`config.mk`:
```
export PLATFORM = asap7
export DESIGN_NAME = stream_packet_fifo
export DESIGN_NICKNAME = d
export VERILOG_FILES = /design/src/rtl/stream_packet_fifo.sv
export SDC_FILE = /design/constraint.sdc
export NUM_CORES = 1
export LEC_CHECK = 0
export BUFFER_PORTS_ARGS = -buffer_cell BUFx3_ASAP7_75t_R
export CAP_MARGIN = 20
export CORE_ASPECT_RATIO = 1.2
export CORE_MARGIN = 1
export CORE_UTILIZATION = 45
export CORNER = TC
export DETAILED_ROUTE_END_ITERATION = 7
export GPL_ROUTABILITY_DRIVEN = 0
export GPL_TIMING_DRIVEN = 0
export PLACE_DENSITY = 0.78
export SYNTH_ARGS = -nofsm -noshare
export SYNTH_HDL_FRONTEND = slang
export SYNTH_SLANG_ARGS = --single-unit
```
`constraint.sdc`:
```
# times in ps, capacitances in fF
create_clock -name clk -period 370 [get_ports clk]
set_input_delay 37 -clock clk [delete_from_list [all_inputs] [get_ports clk]]
set_output_delay 37 -clock clk [all_outputs]
set_load 0.5 [all_outputs]
```
`src/rtl/stream_packet_fifo.sv`:
```
// -----------------------------------------------------------------------------
// stream_packet_fifo
//
// Store-and-forward packet buffer that sits after the QoS stream arbiter.
// Beats ({data, qos, id, last}) are held until a whole packet (its last beat)
// is in the buffer, so the consumer never sees a packet stall halfway through.
// A packet longer than DEPTH would otherwise deadlock: when the buffer is full
// and holds no complete packet, the head is released and the FSM stays in
// cut-through until that packet's last beat has been read.
//
// Ports
//   clk, rst           clock (rising edge), asynchronous active-high reset
//   s_*_in             input beat: data, qos, id, last, valid
//   s_ready_out        buffer can take a beat (depends only on the stored count)
//   m_*_out            head beat, first-word fall-through; zero while invalid
//   m_valid_out        head beat may be transferred
//   m_ready_in         consumer ready
//   count_out          beats stored
//   pkt_count_out      complete packets stored (last beats in the buffer)
// -----------------------------------------------------------------------------
module stream_packet_fifo #(
    parameter int T_DATA_WIDTH = 4,
    parameter int T_QOS__WIDTH = 2,
    parameter int STREAM_COUNT = 3,
    parameter int T_ID___WIDTH = $clog2(STREAM_COUNT),
    parameter int DEPTH        = 8
) (
    input  logic                      clk,
    input  logic                      rst,
    input  logic [T_DATA_WIDTH-1:0]   s_data_in,
    input  logic [T_QOS__WIDTH-1:0]   s_qos_in,
    input  logic [T_ID___WIDTH-1:0]   s_id_in,
    input  logic                      s_last_in,
    input  logic                      s_valid_in,
    output logic                      s_ready_out,
    output logic [T_DATA_WIDTH-1:0]   m_data_out,
    output logic [T_QOS__WIDTH-1:0]   m_qos_out,
    output logic [T_ID___WIDTH-1:0]   m_id_out,
    output logic                      m_last_out,
    output logic                      m_valid_out,
    input  logic                      m_ready_in,
    output logic [$clog2(DEPTH):0]    count_out,
    output logic [$clog2(DEPTH):0]    pkt_count_out
);

    localparam int AW = $clog2(DEPTH);
    localparam int CW = AW + 1;

    typedef struct packed {
        logic [T_DATA_WIDTH-1:0] data;
        logic [T_QOS__WIDTH-1:0] qos;
        logic [T_ID___WIDTH-1:0] id;
        logic                    last;
    } beat_t;

    typedef enum logic {
        ST_STORE = 1'b0,
        ST_CUT   = 1'b1
    } state_t;

    beat_t           mem_q [DEPTH];
    logic [CW-1:0]   wr_ptr_q, wr_ptr_d;
    logic [CW-1:0]   rd_ptr_q, rd_ptr_d;
    logic [CW-1:0]   count_q, count_d;
    logic [CW-1:0]   pkt_count_q, pkt_count_d;
    state_t          state_q, state_d;

    beat_t           beat_in;
    beat_t           head;
    logic            full;
    logic            empty;
    logic            wr;
    logic            rd;
    logic            valid;

    assign beat_in = '{data: s_data_in, qos: s_qos_in, id: s_id_in, last: s_last_in};
    assign head    = mem_q[rd_ptr_q[AW-1:0]];

    assign full  = (count_q == CW'(DEPTH));
    // Pointers carry a wrap bit, so equal pointers mean empty; this always
    // agrees with count_q == 0.
    assign empty = (wr_ptr_q == rd_ptr_q);

    assign s_ready_out = !full;
    assign wr          = s_valid_in & s_ready_out;
    assign rd          = valid & m_ready_in;

    // FSM: release rule for the head beat and cut-through entry/exit.
    always_comb begin
        state_d = state_q;
        valid   = 1'b0;
        unique case (state_q)
            ST_STORE: begin
                valid = !empty & ((pkt_count_q != '0) | full);
                // Only a full buffer with no complete packet can release a
                // non-last beat here: the packet is oversize, so keep draining.
                if (rd && !head.last && (pkt_count_q == '0))
                    state_d = ST_CUT;
            end
            ST_CUT: begin
                valid = !empty;
                if (rd && head.last)
                    state_d = ST_STORE;
            end
            default: state_d = ST_STORE;
        endcase
    end

    always_comb begin
        wr_ptr_d    = wr ? wr_ptr_q + CW'(1) : wr_ptr_q;
        rd_ptr_d    = rd ? rd_ptr_q + CW'(1) : rd_ptr_q;
        count_d     = count_q;
        pkt_count_d = pkt_count_q;
        unique case ({wr, rd})
            2'b10:   count_d = count_q + CW'(1);
            2'b01:   count_d = count_q - CW'(1);
            default: count_d = count_q;
        endcase
        unique case ({wr & s_last_in, rd & head.last})
            2'b10:   pkt_count_d = pkt_count_q + CW'(1);
            2'b01:   pkt_count_d = pkt_count_q - CW'(1);
            default: pkt_count_d = pkt_count_q;
        endcase
    end

    always_ff @(posedge clk or posedge rst) begin
        if (rst) begin
            wr_ptr_q    <= '0;
            rd_ptr_q    <= '0;
            count_q     <= '0;
            pkt_count_q <= '0;
            state_q     <= ST_STORE;
        end else begin
            wr_ptr_q    <= wr_ptr_d;
            rd_ptr_q    <= rd_ptr_d;
            count_q     <= count_d;
            pkt_count_q <= pkt_count_d;
            state_q     <= state_d;
        end
    end

    // Storage is not reset; stale entries are unreachable once pointers clear.
    always_ff @(posedge clk) begin
        if (wr)
            mem_q[wr_ptr_q[AW-1:0]] <= beat_in;
    end

    assign m_valid_out   = valid;
    assign m_data_out    = valid ? head.data : '0;
    assign m_qos_out     = valid ? head.qos  : '0;
    assign m_id_out      = valid ? head.id   : '0;
    assign m_last_out    = valid ? head.last : 1'b0;
    assign count_out     = count_q;
    assign pkt_count_out = pkt_count_q;

endmodule

```
==> summary.md <==
| Metric | Value |
|---|---|
| RSZ-0062 raised after global routing | yes |
| CP startpoint kind | register |
| Setup slack after layout | -14.14 ps |
| CTS max path bufs | 2 |
| Min Hold Slack | 0.9211 ps |
| Period utilization | 103.8% |
| Remaining Overflow, GRT | 0 |
| Arrival time of the worst setup path | 433 ps |
| Routed vias/inst | 6.539 |
| Critical path fanouts, max | 3 |
| Synth cell types | 32 |
| Outcome | finished with violations |
| Critical Path Start | rd_ptr_q[0] |
| Worst-path clk slew | 28 ps |
| Max VDD drop | 10.55 mV |
| TritonCTS clock tree | built |
| Clock Power Share | 9.4% |
| Share of power burned in registers | 35.5% |
| Commonest non-fill, non-tap cells in the layout | NAND2x1 (74), DFFHQNx1 (72), BUFx3 (59) |
| Tot GR Track Use | 7.898% |
| Total internal power | between 1 and 1.5 mW |
| Clock Skew | 4.238 ps |
| Die area | 195.1 sq um |
| P_sw | 0.6474 mW |
| Count of TritonRoute iterations in the first routing pass | 4 |
| Final hold violation count | 0 |
| Slew headroom | 52.78% |
| Starting Density | 45.77% |
| Port Buf Inserts | 30 |
| GR peak layer | M2 |
| Critical path capture point type | register |
| Num CTS Buffers | 9 |
| Register area share after synthesis | roughly 43% |
| Period minus WS final | 384.1 ps |
| Commonest non-fill, non-tap cell in the layout | NAND2x1 |
| Placeable Area | between 100 and 150 sq um |
| Vias in the first global route | between 4000 and 5000 |
| M2 GRT Util | about 17% |
| Routed wire length | approximately 1.2 mm |
| Number of core rows | 48 |
| H-Tree Depth | 3 |
| Multi-input logic area | approximately 32 sq um |
| Filler Cell Count | 722 |
| Hpwl dp | 902.3 um |
| Final Net Count | 592 |
| Starting DRT DRC Count | 82 |
| Cells on worst reg2reg path | 11 |
| Reg-to-reg endpoint | count_out[3] |
| GR Util M4 | 2.078% |
| Max cap viols | 0 |
| Area Growth Syn to Fin | 17.26% |
| Part of the power in combinational logic | 55.1% |
| Switch share | 35.16% |
| WL/cell | 1.824 um |
| Worst Hold Class | input port to asynchronous set/reset pin |
| Power density cells | roughly 24000 nW/um^2 |
| FF+latch count, synth | 89 |
| Clock Sinks | roughly 90 |
| Violated checks | setup timing |
| Worst EP required | 419 ps |
| Cells after Synth | 494 |
| Die width | between 10 and 15 um |
| Via count | 4427 |
| Final Max Slew Viols | 0 |
| Maximum operating frequency | around 2600 MHz |
| GR Util M3 | 17.03% |
| Cell Area, Synth | 64.39 sq um |
| Placed cells | approximately 640 |
| Non-filler cells, final | 677 |
| Setup violators final | 1 |
| FF-to-FF Start | rd_ptr_q[0] |
| Setup Slack @ Placement | -78.38 ps |
| R2R Setup Slk | -14 ps |
| Avg Cell Area, Syn | 0.1303 sq um |
| DIE HEIGHT | 15.10 um |
| Clock Latency Late Sink | 65 ps |
| Worst-Margin Slew | 151.1 ps |
| Diode count | 0 |
| DRC | 0 |
| Crit Path Class | register to register |
| Synthesis warning total | 1 |
| Root buffer cell | BUFx4 |
| Pin count of the biggest net entering global routing | 18 |
| Storage cell area | 27.44 sq um |
| Leakage | 58.38 nW |
| Global-route wire length before repair | 1.981 mm |
| Ports | 32 |
| Final antenna-violating net count | 0 |
| Fraction of layout cells with a size suffix above 1 | around 34% |
## metal layers
| metal | routed length (um) | vias up | part of all wire, % |
|---|---|---|---|
| M1 | - | 1755 | - |
| M3 | 648 | 200 | 52 |
| M4 | 105 | 23 | 8.5 |
| M7 | 0 | - | 0 |
| M2 | 462 | 2449 | 37 |
| M5 | 18 | 0 | 1.5 |
| M6 | 0 | 0 | 0 |
## synth_stat cells (all sizes together)
master / number / area, sq um
AND3: 13 / 1.137
AO21: 45 / 3.937
AOI211: 1 / 0.1750
TIEHI: 1 / 0.04374
NAND2: 74 / 6.474
OR3: 22 / 1.939
OA31: 2 / 0.4374
XNOR2: 15 / 2.449
INV: 56 / 2.464
AOI21: 3 / 0.3499
BUF: 34 / 2.712
AND2: 2 / 0.1750
AO211: 1 / 0.2333
NOR3: 2 / 0.3208
DFFASRHQN: 17 / 6.444
AND4: 6 / 0.6269
AO31: 1 / 0.2333
DFFHQN: 72 / 21.00
OA211: 36 / 4.199
OA21: 32 / 3.266
NOR2: 48 / 4.199
OR4: 5 / 0.5103
XOR2: 1 / 0.1750
AO22: 1 / 0.1312
OAI22: 1 / 0.1458
FA: 3 / 0.6124
## timing repair
action / 4_1_cts / 5_1_grt
hold buffers: 8 / 0
pin swaps: 7 / 14
setup endpoints to repair: 12 / 11
gates resized for setup: 18 / 10
setup buffers: 12 / 6
hold endpoints to repair: 57 / 0
## flip-flops by register name (all words and copies together) (netlist names)
name           cells
mem_q             72
count_out          4
pkt_count_out      4
rd_ptr_q           4
wr_ptr_q           4
state_q            1
## worst max path at each step
stage,slack [ps],end,depth (start not counted)
2_1_floorplan,-45,count_out[3],10
3_3_place_gp,-74,count_out[3],10
3_5_place_dp,-78,count_out[3],10
4_1_cts,-13,count_out[3],11
5_1_grt,-25,count_out[3],11
6_report,-14,count_out[3],11
## per-stage QoR
step / power [mW] / cell area [sq um] / TNS [ps] / util [%]
global route: 1.906 / 75.50 / -46.85 / 53.67
CTS: 1.808 / 74.37 / -13.26 / 52.87
finish: 1.841 / 75.50 / -14.14 / 53.67
global placement: 1.577 / 70.51 / -140.1 / 50.12
floorplan: 1.410 / 65.09 / -57.96 / -
detailed placement: 1.592 / 70.51 / -158.1 / 50.12
## worst max-delay path, stage by stage (launching register included)
cell         delay, ps
DFFASRHQNx1         65
BUFx3               25
XNOR2x2             28
AND4x2              38
AOI211x1            18
NAND2x1             23
INVx1               15
FAx1                34
FAx1                38
OR3x1               35
OA21x2              18
XNOR2x2             28
## cells by family after synthesis
kind of cell	synth area share (%)
AOI/OAI and AO/OA	20.36
and+or+nand+nor	23.89
xor gates and xnor gates	4.076
adders and majority gates	0.9511
other	0.06793
DFF	42.62
buffers and inverters	8.039
## power by group through the flow
stage               Sequential [mW]  Combinational, mW  Clock [mW]
floorplan                     0.660              0.750           0
global placement              0.670              0.907           0
detailed placement            0.673              0.919           0
CTS                           0.653              0.980       0.175
global route                  0.662               1.06       0.183
finish                        0.653               1.01       0.173
## final cells by class
cell class	instances	area share, %
Multi-Input combinational cell	314	42.02
Timing Repair Buffer	56	6.489
Inverter	56	3.283
Clock inverter	5	0.5987
Buffer	33	4.847
Tap cell	96	3.708
Tie cell	17	0.9849
Clock buffer	11	1.719
Sequential cell	89	36.35
(Power assumes the default switching activity.)
